[src/rtl/seg_pkg.sv]
// rtl/seg_pkg.sv - shared constants and types for the seven-segment scan controller
package seg_pkg;

  localparam logic [7:0] SEG_BLANK = 8'hFF;

  // Active-low g..a patterns indexed by nibble; 10..15 render as all segments off.
  localparam logic [15:0][6:0] SEG_LUT = {
    7'h7F, 7'h7F, 7'h7F, 7'h7F, 7'h7F, 7'h7F,
    7'h10, 7'h00, 7'h78, 7'h02, 7'h12,
    7'h19, 7'h30, 7'h24, 7'h79, 7'h40
  };

  typedef enum logic {
    GUARD = 1'b0,
    SHOW  = 1'b1
  } phase_e;

endpackage

[src/rtl/seg_bcd_decode.sv]
// rtl/seg_bcd_decode.sv - BCD nibble plus decimal point to active-low segment cathodes
module seg_bcd_decode
  import seg_pkg::*;
(
  input  logic [3:0] nibble_i,
  input  logic       dp_i,
  output logic [7:0] seg_o
);

  assign seg_o = {~dp_i, SEG_LUT[nibble_i]};

endmodule

[src/rtl/seg_scan_controller.sv]
// rtl/seg_scan_controller.sv - multiplexed 7-segment scanner with guard cycles and
// frame-atomic staging of display data
module seg_scan_controller
  import seg_pkg::*;
#(
  parameter int NUM_DIGITS  = 8,
  parameter int REFRESH_DIV = 100000
) (
  input  logic                    clk,
  input  logic                    reset,
  input  logic [4*NUM_DIGITS-1:0] digits_in,
  input  logic [NUM_DIGITS-1:0]   dp_in,
  input  logic [NUM_DIGITS-1:0]   digit_en,
  input  logic                    lz_blank,
  input  logic                    load,
  output logic [NUM_DIGITS-1:0]   an,
  output logic [7:0]              seg,
  output logic                    pending,
  output logic                    frame_tick
);

  localparam int PW = $clog2(REFRESH_DIV);
  localparam int IW = $clog2(NUM_DIGITS);
  localparam logic [PW-1:0] PCNT_MAX = PW'(REFRESH_DIV - 1);
  localparam logic [PW-1:0] PCNT_PRE = PW'(REFRESH_DIV - 2);
  localparam logic [IW-1:0] IDX_MAX  = IW'(NUM_DIGITS - 1);
  localparam logic [NUM_DIGITS-1:0] AN_ONE = NUM_DIGITS'(1);

  logic [PW-1:0]                pcnt_q, pcnt_d;
  logic [IW-1:0]                idx_q, idx_d;
  phase_e                       phase_q;
  logic [NUM_DIGITS-1:0][3:0]   stage_dig_q, stage_dig_d;
  logic [NUM_DIGITS-1:0]        stage_dp_q, stage_dp_d;
  logic [NUM_DIGITS-1:0][3:0]   shadow_dig_q, shadow_dig_d;
  logic [NUM_DIGITS-1:0]        shadow_dp_q, shadow_dp_d;
  logic                         pending_q, pending_d;
  logic                         frame_tick_q, frame_tick_d;
  logic [NUM_DIGITS-1:0]        an_q;
  logic [7:0]                   seg_q;

  logic                         tick;
  logic                         wrap;
  logic [NUM_DIGITS-1:0]        lz_zero;
  logic                         zero_acc;
  logic                         blank;
  logic [NUM_DIGITS-1:0]        an_sel;
  logic [7:0]                   dec_seg;

  seg_bcd_decode u_decode (
    .nibble_i (shadow_dig_q[idx_q]),
    .dp_i     (shadow_dp_q[idx_q]),
    .seg_o    (dec_seg)
  );

  always_comb begin
    tick = (pcnt_q == PCNT_MAX);
    wrap = tick && (idx_q == IDX_MAX);

    pcnt_d = tick ? '0 : pcnt_q + PW'(1);
    idx_d  = idx_q;
    if (tick) begin
      idx_d = (idx_q == IDX_MAX) ? '0 : idx_q + IW'(1);
    end

    // A load coinciding with the commit still commits the previous staging value.
    shadow_dig_d = shadow_dig_q;
    shadow_dp_d  = shadow_dp_q;
    if (wrap && pending_q) begin
      shadow_dig_d = stage_dig_q;
      shadow_dp_d  = stage_dp_q;
    end

    stage_dig_d = stage_dig_q;
    stage_dp_d  = stage_dp_q;
    pending_d   = pending_q;
    if (wrap) begin
      pending_d = 1'b0;
    end
    if (load) begin
      stage_dig_d = digits_in;
      stage_dp_d  = dp_in;
      pending_d   = 1'b1;
    end

    // Registered one cycle early so the pulse coincides with the commit tick.
    frame_tick_d = (pcnt_q == PCNT_PRE) && (idx_q == IDX_MAX);
  end

  always_comb begin
    zero_acc = 1'b1;
    lz_zero  = '0;
    for (int i = NUM_DIGITS - 1; i >= 0; i--) begin
      zero_acc   = zero_acc && (shadow_dig_q[i] == 4'd0);
      lz_zero[i] = zero_acc;
    end
    blank  = !digit_en[idx_q] || (lz_blank && (idx_q != '0) && lz_zero[idx_q]);
    an_sel = ~(AN_ONE << idx_q);
  end

  always_ff @(posedge clk) begin
    if (reset) begin
      pcnt_q       <= '0;
      idx_q        <= '0;
      phase_q      <= GUARD;
      stage_dig_q  <= '0;
      stage_dp_q   <= '0;
      shadow_dig_q <= '0;
      shadow_dp_q  <= '0;
      pending_q    <= 1'b0;
      frame_tick_q <= 1'b0;
      an_q         <= '1;
      seg_q        <= SEG_BLANK;
    end else begin
      pcnt_q       <= pcnt_d;
      idx_q        <= idx_d;
      stage_dig_q  <= stage_dig_d;
      stage_dp_q   <= stage_dp_d;
      shadow_dig_q <= shadow_dig_d;
      shadow_dp_q  <= shadow_dp_d;
      pending_q    <= pending_d;
      frame_tick_q <= frame_tick_d;
      case (phase_q)
        GUARD: begin
          phase_q <= SHOW;
          an_q    <= blank ? '1 : an_sel;
          seg_q   <= blank ? SEG_BLANK : dec_seg;
        end
        SHOW: begin
          if (tick) begin
            phase_q <= GUARD;
            an_q    <= '1;
            seg_q   <= SEG_BLANK;
          end else begin
            an_q    <= blank ? '1 : an_sel;
            seg_q   <= blank ? SEG_BLANK : dec_seg;
          end
        end
        default: begin
          phase_q <= GUARD;
          an_q    <= '1;
          seg_q   <= SEG_BLANK;
        end
      endcase
    end
  end

  assign an         = an_q;
  assign seg        = seg_q;
  assign pending    = pending_q;
  assign frame_tick = frame_tick_q;

endmodule

[config.mk]
export PLATFORM = asap7
export DESIGN_NAME = seg_scan_controller
export DESIGN_NICKNAME = d
export VERILOG_FILES = /design/src/rtl/seg_pkg.sv /design/src/rtl/seg_bcd_decode.sv /design/src/rtl/seg_scan_controller.sv
export SDC_FILE = /design/constraint.sdc
export NUM_CORES = 1
export LEC_CHECK = 0
export ABC_AREA = 0
export CAP_MARGIN = 20
export CELL_PAD_IN_SITES_DETAIL_PLACEMENT = 1
export CELL_PAD_IN_SITES_GLOBAL_PLACEMENT = 2
export CORE_ASPECT_RATIO = 0.8
export CORE_MARGIN = 1
export CORE_UTILIZATION = 43
export CORNER = BC
export CTS_BUF_LIST = BUFx8_ASAP7_75t_R
export CTS_CLUSTER_DIAMETER = 15
export DETAILED_ROUTE_END_ITERATION = 10
export DONT_BUFFER_PORTS = 1
export PLACE_DENSITY_LB_ADDON = 0.15
export SLEW_MARGIN = 20
export SYNTH_ARGS = -nofsm -noshare
export SYNTH_HDL_FRONTEND = slang
export SYNTH_SLANG_ARGS = --single-unit
export TNS_END_PERCENT = 5
[constraint.sdc]
# times in ps, capacitances in fF
create_clock -name clk -period 350 [get_ports clk]
set_clock_uncertainty 10 [all_clocks]
set_input_delay 17.5 -clock clk [delete_from_list [all_inputs] [get_ports clk]]
set_output_delay 17.5 -clock clk [all_outputs]
set_load 10 [all_outputs]
After elaboration in Yosys (flattened, before gate mapping)
Memory sizes are Yosys's and may differ from the RTL's. Index checks and enable logic that the tools add are counted.

Flip-flop bits (word level): 119. Logic and storage cells: 82. ROM bits: 112. Bits of input ports: 52. Memories: 1.

Eq/ne operators: 3. Mux-type cells: 20. Shift-type cells: 1. Bitwise operators: 3. Magnitude comparators: 2. Add/subtract/negate cells: 2. Reductions and logical operators: 25.

Memories: (name not given) (depth 16, bits a word 7, rd ports 1, clocked after Yosys merged registers in 0, write ports 0, line seg_bcd_decode.sv:10) `assign seg_o = {~dp_i, SEG_LUT[nibble_i]};`.

Operators with widths (count): 17-bit == test, second input constant (2); 4-bit logical NOT (8); 8-bit 2-to-1 mux (4); 8-bit one-hot mux with 2 select lines (2); 17-bit by 1-bit adder with 17-bit output, second input constant (1); 4-bit binary-select mux with 3-bit select (1); 1-bit logical AND (12); 1-bit binary-select mux with 3-bit select (3); 8-bit inverter (1); 1-bit by 3-bit << shifter with 8-bit output, first input constant (1); 7-bit 2-to-1 mux (1); 1-bit 2-to-1 mux (6); 4-bit by 5-bit < comparator with 1-bit output, second input constant (1); 3-bit by 4-bit < comparator with 1-bit output, second input constant (1); 4-bit 2-to-1 mux (1); 3-bit by 1-bit adder with 3-bit output, second input constant (1); 3-bit == test, second input constant (1); 3-bit 2-to-1 mux (1); 3-bit nonzero test (1); 1-bit inverter (2); 1-bit one-hot mux with 2 select lines (1); 2-bit nonzero test (1); 2-bit OR reduction (1); 1-bit logical NOT (1); 1-bit logical OR (1).

Longest topological paths before layout
Gate-level depths: netlist of the first run.

Word-level depth: 15. Mapped depth: 9. Depth with buffers taken out: 6.

Modules after synthesis
From an unflattened synthesis of the first run, not the netlist that was laid out.

Cells, all modules: 587. Area, all modules: 77.303 um2.

By module, submodules not included: seg_scan_controller (cells each 562, area an instance 74.795 um2, sequential area each 34.700 um2, times used 1); seg_bcd_decode (cells each 25, area an instance 2.508 um2, sequential area each 0.000 um2, times used 1).

Least setup slack after synthesis of the first run
No wires, ideal clock.

Kind: reg-to-reg. From: reg pcnt_q[2]. To: reg pcnt_q[16]. Buffers on the path: 0. Path slack: 86.3 ps. Data arrival time: 238.7 ps. Stages on the path, launching flop included: 7. Data required time: 325.0 ps. Cell sequence: DFFHQNx1 > OR5x1 > OR4x1 > OR4x1 > OR4x1 > XOR2x2 > AND2x2.

Cells in the longest elaborated chain, start to end: 2.

Ends and longest elaborated chain: start, declared (line seg_scan_controller.sv:29) `logic [PW-1:0] pcnt_q, pcnt_d;`; start signal, assigned (line seg_scan_controller.sv:114) `pcnt_q <= pcnt_d;`; branches (longest 2 deep; another with 17-bit by 1-bit adder with 17-bit output).

Parallel ways; which one is timed is not known. A chain may end at the register's enable or synchronous reset.

Worst setup path after layout of the first run
From: reg pcnt_q[1]. To: reg pcnt_q[16].

Same word-level chain as after synthesis.

==> impl_metrics.py, run 1 <==
metrics = {
    "die": {
        "fp.dieH_microns": 13.9,
        "die_x_microns": 16.9,
        "num_rows": 43,
        "dieArea_sq_um": 236,
        "num_io_pins": 70,
        "core_sq_um": 172,
        "initial_core_util_pct": 44.4,
    },
    "layout": {
        "diodes": 0,
        "fillers": 1210,
        "fin_area_sq_um": 91.0,
        "drive_gt1_share_pct": 43.2,
        "nets": 760,
        "area_growth_pct": 18.8,
    },
    "synthesis": {
        "syn_avg_cell_area_sq_um": 0.131,
        "yosys.area.top_type_share_pct": 45.3,
        "synth_nets": 639,
        "syn_inst": 587,
        "synthMostInstantiatedCell": "NAND2x1",
        "ys_top_cells_by_area": "DFFHQNx1 45%, OA211x2 16%, NAND2x1 14%",
        "syn_area_sq_um": 76.6,
        "yosysWarnings": 1,
        "synthFlopType": "DFFHQNx1",
        "synthTopCellsByCount": "121 x NAND2x1, 119 x DFFHQNx1, 104 x OA211x2",
        "synthDistinctLibCells": 26,
        "ys_ff_latch": 119,
        "synth-async-reset-ratio_pct": 0,
        "yosysTopAreaCell": "DFFHQNx1",
        "seq_area_frac_synth_pct": 45.3,
    },
    "grt": {
        "grt_usage_pct": 8.67,
        "grt_pass1_wl_microns": 2630,
        "grt_pass1_vias": 5471,
        "grt_max_degree": 83,
        "grt_overflow_total": 0,
    },
    "timing": {
        "setup_viol": 0,
        "setup_tns_ps": 0,
        "slew_headroom_pct": 28.7,
        "finalHoldViolations": 0,
        "layout_min_cycle_time_ps": 275,
        "finalWorstSetupSlack_ps": 75.1,
        "drv_slew": 0,
        "tightestPinTransition_ps": 228,
        "finalCritPeriodShare_pct": 78.5,
        "rsz0062_at_grt": "false",
        "holdWs_ps": 0.171,
        "max_freq_mhz": 3640,
    },
    "clock_tree": {
        "tritoncts": "built",
        "cts.sinks": 119,
        "ctsHoldBuffers": 131,
        "cts_resized": 0,
        "cts-root-buf": "BUFx8",
        "cts_buffers": 17,
        "clk_pin_slew_worst_paths_ps": 11,
        "clk_latency_ps": 51,
        "post_cts.repair.setup_buffers": 0,
        "clockBufferDepth": 2,
        "h-tree-depth": 4,
    },
    "run": {
        "maxCapViolCount": 0,
    },
    "pwr": {
        "leakage_nw": 59.2,
        "seqPwrFrac_pct": 49.0,
        "vdd_drop_max_mv": 4.43,
        "power.total_mw": 1.10,
        "powerDensity_nw_per_um2": 12100,
        "sw_frac_of_total_pct": 24.7,
        "power.share.clock_pct": 42.5,
        "power_switching_uw": 273,
        "comb_power_share_pct": 8.5,
        "p_int_uw": 831,
    },
    "drt": {
        "ant_nets": 0,
        "drcViolationCount": 0,
        "drt-pass1-iter-count": 4,
        "drt-total-wl_microns": 1630,
        "via_per_inst": 6.79,
        "wl_per_cell_microns": 2.02,
        "via_count": 5475,
        "drtIter0Drc": 141,
    },
    "status": {
        "status": "completed",
    },
    "critical_path": {
        "required_ps": 380,
        "crit_arrival_ps": 304,
        "crit_type": "reg2reg",
        "worstSetupStartpoint": "pcnt_q[1]",
        "reg2reg_from": "pcnt_q[1]",
        "reg2reg_slack_ps": 75,
        "end_kind": "flop",
        "cp_max_fo": 6,
        "critPathLaunchType": "flop",
    },
    "placed_design": {
        "dpl_worst_slack_ps": 72.5,
        "routabilityCongestion": 0.555,
        "port_buffers": 0,
        "place_area_sq_um": 77.1,
        "hpwl_microns": 1020,
    },
    "min_path": {
        "hold_class": "in2reg",
        "hp-start": "reset",
    },
}
cell usage in the layout (no fill, tap or decap), types with 2 or more instances in the layout:
master,count
AND2x2,15
AND3x1,19
AND4x1,8
AND5x1,6
AO21x1,7
AO221x1,4
AO22x1,2
AOI21x1,2
BUFx2,133
BUFx3,6
BUFx6f,3
BUFx8,18
DFFHQNx1,119
INVx1,75
INVx2,5
INVx4,5
NAND2x1,121
NOR2x1,7
OA211x2,104
OA21x2,5
OAI21x1,4
OR2x2,6
OR3x1,20
OR4x1,12
XNOR2x2,5
XOR2x2,2
through the flow:
stage | util, % | cells
final | 52.8 | 806
after global routing | 52.8 | 806
after CTS | 52.7 | 804
after detailed placement | 44.7 | 642
after global placement | 44.7 | 642
after floorplan | - | 587
power by group through the flow:
stage / Clock [mW] / Combinational [mW] / Sequential, mW
after floorplan: 0 / 0.0548 / 0.554
after detailed placement: 0 / 0.0556 / 0.557
after global routing: 0.491 / 0.0980 / 0.542
final: 0.469 / 0.0940 / 0.541
after CTS: 0.475 / 0.0904 / 0.541
after global placement: 0 / 0.0555 / 0.556
sequential cells by signal, indices dropped and copies added, names as in the netlist:
register	cells
shadow_dp_q	8
pcnt_q	17
idx_q	3
phase_q	1
an	8
seg	8
frame_tick	1
stage_dp_q	8
pending	1
shadow_dig_q	32
stage_dig_q	32
critical path: stages (launching register included):
cell,delay (ps)
DFFHQNx1,53
OR5x1,49
OR4x1,41
OR4x1,39
OR4x1,33
XOR2x2,26
AND2x2,14
final cells by class:
cell class / instances / area [sq um] / area share (%)
clock inverters: 13 / 1.01 / 1.11
flip-flops and latches: 119 / 34.7 / 38.1
inverters: 75 / 3.30 / 3.62
well taps: 86 / 2.51 / 2.76
clock buffers: 18 / 3.15 / 3.46
repair buffers: 142 / 10.7 / 11.7
multi-input cells: 353 / 35.7 / 39.2
layer usage:
layer | vias to the layer above | track usage (%) | part of all wire [%] | routed length, microns
M2 | 2955 | 19.4 | 42 | 681
M7 | - | 0 | 0 | 0
M4 | 56 | 3.21 | 6.8 | 110
M3 | 219 | 16.8 | 48 | 780
M5 | 0 | 3.00 | 3.4 | 55
M6 | 0 | 0 | 0 | 0
M1 | 2245 | - | - | -
worst paths after layout:
kind / depth (start not counted) / end
worst max-delay path: 6 / pcnt_q[16]
worst min-delay path: 4 / pcnt_q[2]
worst min register to register: 2 / pcnt_q[8]
worst max register to register: 6 / pcnt_q[16]
cells by family after synthesis:
| kind of cell | share of synthesized area [%] |
|---|---|
| AO/OA/AOI/OAI | 19.7 |
| AND/OR/NAND/NOR | 25.4 |
| flip-flops | 45.3 |
| XOR/XNOR | 1.47 |
| buffers and inverters | 8.14 |
Power figures use the tool's default switching activity.
==> run 2: changes to the inputs <==
Clock period 350 ps to 260 ps, I/O delays scaled along.
==> run 2 against run 1 <==
- die area stayed put
- sequential power is 34% higher
- setup slack worse by 59 ps
- design area is 5.3% higher
- register-to-register slack worse by 59 ps
- final cell count is 7.1% higher
- sequential share of layout area is 1.9 points lower
- count of clock-buffer cells in the layout stayed put
- maximum frequency is 13% higher
- clock power is 41% higher
- via count is 3.9% higher
- largest cell class unchanged
- largest power group unchanged
- highest routed layer unchanged
==> impl_metrics.py, run 2 (synthesis results as in run 1) <==
metrics = {
    "status": {
        "status": "completed",
    },
    "clock_tree": {
        "tritoncts": "built",
        "clockBufferDepth": 2,
        "clk_pin_slew_worst_paths_ps": 12,
        "h-tree-depth": 4,
        "cts-root-buf": "BUFx8",
        "cts_buffers": 17,
        "cts.sinks": 119,
        "clk_latency_ps": 48,
    },
    "critical_path": {
        "crit_slowest_cell": "DFFHQNx1",
        "required_ps": 290,
        "cpMostUsedCell": "NAND2x1",
        "end_kind": "flop",
        "crit_arrival_ps": 274,
        "reg2reg_slack_ps": 16,
        "path_buf_inv": 3,
        "cp_max_fo": 32,
        "worstPathCellList": "BUFx3 -> OR2x2 -> OR3x1 -> INVx1 -> NAND2x1 -> BUFx6f -> NAND2x1 -> OA211x2",
        "cp_slowest_stage_delay_ps": 50,
        "critPathLaunchType": "flop",
        "cpLargestDelayFamily": "simple AND/OR/NAND/NOR gates",
        "crit_type": "reg2reg",
    },
    "grt": {
        "grt_overflow_total": 0,
        "grt_usage_pct": 8.89,
        "grt_pass1_wl_microns": 2680,
        "grt_max_degree": 50,
        "grt_pass1_vias": 5513,
    },
    "pwr": {
        "vdd_drop_max_mv": 6.02,
        "power.total_mw": 1.53,
        "leakage_nw": 63.3,
        "powerDensity_nw_per_um2": 16000,
    },
    "layout": {
        "fin_cells": 863,
        "fillers": 1229,
        "drive_gt1_share_pct": 47.6,
        "layout_common_cells": "174 x BUFx2, 121 x NAND2x1, 119 x DFFHQNx1",
        "layout_commonest_cell": "BUFx2",
        "nets": 816,
        "fin_area_sq_um": 95.8,
        "diodes": 0,
        "area_growth_pct": 25.1,
        "top_regs": "shadow_dig_q: 32 flops, stage_dig_q: 32 flops, pcnt_q: 17 flops",
    },
    "placed_design": {
        "port_buffers": 0,
        "routabilityCongestion": 0.540,
        "placed_cells": 657,
        "place_area_sq_um": 78.5,
        "hpwl_microns": 1070,
    },
    "die": {
        "initial_core_util_pct": 44.4,
        "fp.dieH_microns": 13.9,
        "die_x_microns": 16.9,
        "num_rows": 43,
        "num_io_pins": 70,
        "dieArea_sq_um": 236,
        "core_sq_um": 172,
    },
    "timing": {
        "setup_tns_ps": 0,
        "tightestPinTransition_ps": 89.5,
        "max_freq_mhz": 4090,
        "finalHoldViolations": 0,
        "drv_slew": 0,
        "holdWs_ps": 1.78,
        "finalCritPeriodShare_pct": 93.9,
        "layout_min_cycle_time_ps": 244,
        "setup_viol": 0,
        "slew_headroom_pct": 72.0,
        "rsz0062_at_grt": "false",
    },
    "drt": {
        "ant_nets": 0,
        "drcViolationCount": 0,
        "via_count": 5690,
        "via_per_inst": 6.59,
        "wl_per_cell_microns": 2.01,
        "drt-pass1-iter-count": 3,
        "drtIter0Drc": 132,
        "drt-total-wl_microns": 1730,
    },
    "min_path": {
        "hold_class": "in2reg",
    },
    "run": {
        "maxCapViolCount": 0,
    },
}
## run 2: where the power goes
part | total, mW | switching, mW | internal [mW]
logic | 0.144 | 0.0626 | 0.0811
registers | 0.727 | 0.0161 | 0.711
clock network | 0.659 | 0.314 | 0.345
total | 1.53 | 0.393 | 1.14
## run 2: worst register-to-register path: cells and delay by family (launching register included)
family                 cells  stage delay [ps]
buffers and inverters      3               64
and+or+nand+nor            4               93
AOI/OAI and AO/OA          1               21
DFF                        1               50
## run 2: worst paths after layout
check / cells after the start / startpoint / to
max: 8 / idx_q[0] / shadow_dp_q[3]
min: 3 / reset / seg[2]
max reg2reg: 8 / idx_q[0] / shadow_dp_q[3]
min reg2reg: 2 / pcnt_q[12] / pcnt_q[12]
## run 2: timing repair
item                                   in CTS  in global routing
hold buffers                              139                 35
setup buffers                               0                  0
endpoints found under the hold margin      66                 21
setup endpoints to repair                   0                 15
gates resized for setup                     0                  2
## run 2: layer usage
metal	GRT usage, %	wire length [microns]
M3	17.8	855
M7	0	0
M4	3.02	94
M6	0	0
M5	2.48	47
M2	20.0	733
## run 2: final cells by class
type	count	area [sq um]	share of cell area (%)
Multi-Input combinational cell	353	35.7	37.2
Clock buffer	18	3.15	3.29
Clock inverter	14	1.44	1.51
Tap cell	86	2.51	2.62
Sequential cell	119	34.7	36.2
Inverter	75	3.31	3.45
Timing Repair Buffer	198	15.0	15.7
## run 2: metrics by stage
step	utilization, %	setup WS [ps]
2_1_floorplan	-	-0.229
3_3_place_gp	45.5	0.711
3_5_place_dp	45.5	-5.08
4_1_cts	54.1	1.80
5_1_grt	55.6	9.08
6_report	55.6	15.8
==> run 3: changes to the inputs <==
Settings changed: CAP_MARGIN 20 to 30, RECOVER_POWER from default to 100.
==> run 3 against run 2 <==
- routed wire length up 0.17%
- global-route usage unchanged
- count of clock-buffer cells in the layout unchanged
- clock power about the same
- critical path depth up 3
- total power about the same
- die area unchanged
- design area down 0.14%
- sequential share of layout area about the same
- combinational power about the same
- setup slack worse by 3.6 ps
- final cell count unchanged
- critical path type unchanged
- largest power group unchanged
==> impl_metrics.py, run 3 (synthesis results as in run 1) <==
metrics = {
    "clock_tree": {
        "cts_buffers": 17,
        "post_cts.repair.setup_buffers": 0,
        "clk_pin_slew_worst_paths_ps": 12,
        "tritoncts": "built",
        "h-tree-depth": 4,
        "cts-root-buf": "BUFx8",
        "cts.sinks": 119,
        "clockBufferDepth": 2,
        "clk_latency_ps": 49,
    },
    "critical_path": {
        "crit_type": "reg2reg",
        "required_ps": 290,
        "cpMostUsedCell": "BUFx2",
        "worstPathCellList": "BUFx2 -> OR4x1 -> INVx1 -> AND3x1 -> BUFx2 -> AOI21x1 -> BUFx2 -> AND5x1 -> BUFx2 -> INVx1 -> BUFx2",
        "path_buf_inv": 7,
        "cp_max_fo": 7,
        "cpLargestDelayFamily": "buffers and inverters",
        "cp_slowest_stage_delay_ps": 37,
        "crit_arrival_ps": 278,
        "critPathLaunchType": "flop",
        "end_kind": "flop",
        "crit_slowest_cell": "DFFHQNx1",
    },
    "die": {
        "num_rows": 43,
        "dieArea_sq_um": 236,
        "initial_core_util_pct": 44.4,
        "fp.dieH_microns": 13.9,
        "num_io_pins": 70,
        "core_sq_um": 172,
        "die_x_microns": 16.9,
    },
    "pwr": {
        "powerDensity_nw_per_um2": 16000,
        "leakage_nw": 62.9,
        "vdd_drop_max_mv": 6.02,
    },
    "run": {
        "maxCapViolCount": 0,
    },
    "grt": {
        "grt_pass1_vias": 5513,
        "grt_pass1_wl_microns": 2680,
        "grt_max_degree": 50,
        "grt_usage_pct": 8.89,
        "grt_overflow_total": 0,
    },
    "placed_design": {
        "placed_cells": 657,
        "dpl_worst_slack_ps": -5.08,
        "hpwl_microns": 1070,
        "routabilityCongestion": 0.540,
        "port_buffers": 0,
    },
    "status": {
        "status": "completed",
    },
    "timing": {
        "finalHoldViolations": 0,
        "setup_viol": 0,
        "rsz0062_at_grt": "false",
        "finalWorstSetupSlack_ps": 12.1,
        "holdWs_ps": 1.18,
        "max_freq_mhz": 4030,
        "finalCritPeriodShare_pct": 95.3,
        "layout_min_cycle_time_ps": 248,
        "drv_slew": 0,
        "slew_headroom_pct": 64.9,
        "tightestPinTransition_ps": 112,
    },
    "drt": {
        "ant_nets": 0,
        "drt-pass1-iter-count": 4,
        "drcViolationCount": 0,
        "drt-total-wl_microns": 1740,
        "wl_per_cell_microns": 2.01,
        "via_count": 5699,
        "drtIter0Drc": 140,
        "via_per_inst": 6.60,
    },
    "layout": {
        "layout_common_cells": "183 x BUFx2, 121 x NAND2x1, 119 x DFFHQNx1",
        "diodes": 0,
        "nets": 816,
        "top_regs": "shadow_dig_q: 32 flops, stage_dig_q: 32 flops, pcnt_q: 17 flops",
        "area_growth_pct": 24.9,
        "fin_cells": 863,
        "layout_commonest_cell": "BUFx2",
        "fillers": 1230,
        "drive_gt1_share_pct": 47.6,
    },
    "min_path": {
        "hold_class": "in2reg",
    },
}
[run 3: cell types whose count changed in the layout (fill, tap and decap cells not counted)]
cell,previous run,this run
BUFx2,174,183
BUFx3,20,11
[run 3: final cells by class]
| cell class | count | area, sq um | share of cell area, % |
|---|---|---|---|
| Multi-Input combinational cell | 353 | 35.7 | 37.3 |
| Timing Repair Buffer | 198 | 14.9 | 15.6 |
| Sequential cell | 119 | 34.7 | 36.3 |
| Clock buffer | 18 | 3.15 | 3.29 |
| Tap cell | 86 | 2.51 | 2.62 |
| Inverter | 75 | 3.31 | 3.46 |
| Clock inverter | 14 | 1.44 | 1.51 |
[run 3: worst reg2reg max path, stage by stage (launching register included)]
cell and delay (ps):
DFFHQNx1 37, BUFx2 20, OR4x1 33, INVx1 9
AND3x1 35, BUFx2 26, AOI21x1 8, BUFx2 15
AND5x1 18, BUFx2 13, INVx1 5, BUFx2 12
[run 3: what timing repair did]
| action | CTS | global route |
|---|---|---|
| endpoints found under the hold margin | 66 | 21 |
| gates resized for setup | 0 | 2 |
| endpoints found under the setup margin | 0 | 15 |
| hold buffers | 139 | 35 |
[run 3: per-layer routing]
| metal | routed length (microns) | vias to the layer above | track usage [%] | part of all wire [%] |
|---|---|---|---|---|
| M6 | 0 | 0 | 0 | 0 |
| M3 | 857 | 207 | 17.8 | 49 |
| M1 | - | 2358 | - | - |
| M4 | 101 | 55 | 3.02 | 5.8 |
| M5 | 47 | 0 | 2.48 | 2.7 |
| M2 | 728 | 3079 | 20.0 | 42 |
| M7 | 0 | - | 0 | 0 |
[run 3: where the power goes]
group | switching [mW] | internal [mW] | total [mW] | leakage, nW
Sequential | 0.0162 | 0.711 | 0.727 | 18.8
Combinational | 0.0625 | 0.0808 | 0.143 | 40.4
Clock | 0.314 | 0.345 | 0.660 | 3.67
Total | 0.393 | 1.14 | 1.53 | 62.9
[run 3: path summary, 6_finish.rpt]
kind / start / endpoint / slack [ps] / depth (start not counted)
max: pcnt_q[3] / an[0] / 12 / 11
min: reset / seg[2] / 1 / 3
max reg2reg: pcnt_q[3] / an[0] / 12 / 11
min reg2reg: pcnt_q[12] / pcnt_q[12] / 38 / 2
[run 3: metrics by stage]
stage                     TNS (ps)  power, mW  instance area, sq um  util (%)
final                            0       1.53                  95.7      55.5
after global routing             0       1.56                  95.7      55.5
after floorplan             -0.229      0.820                  76.6         -
after detailed placement     -18.8      0.826                  78.5      45.5
after global placement           0      0.825                  78.5      45.5
after CTS                        0       1.52                  93.2      54.1
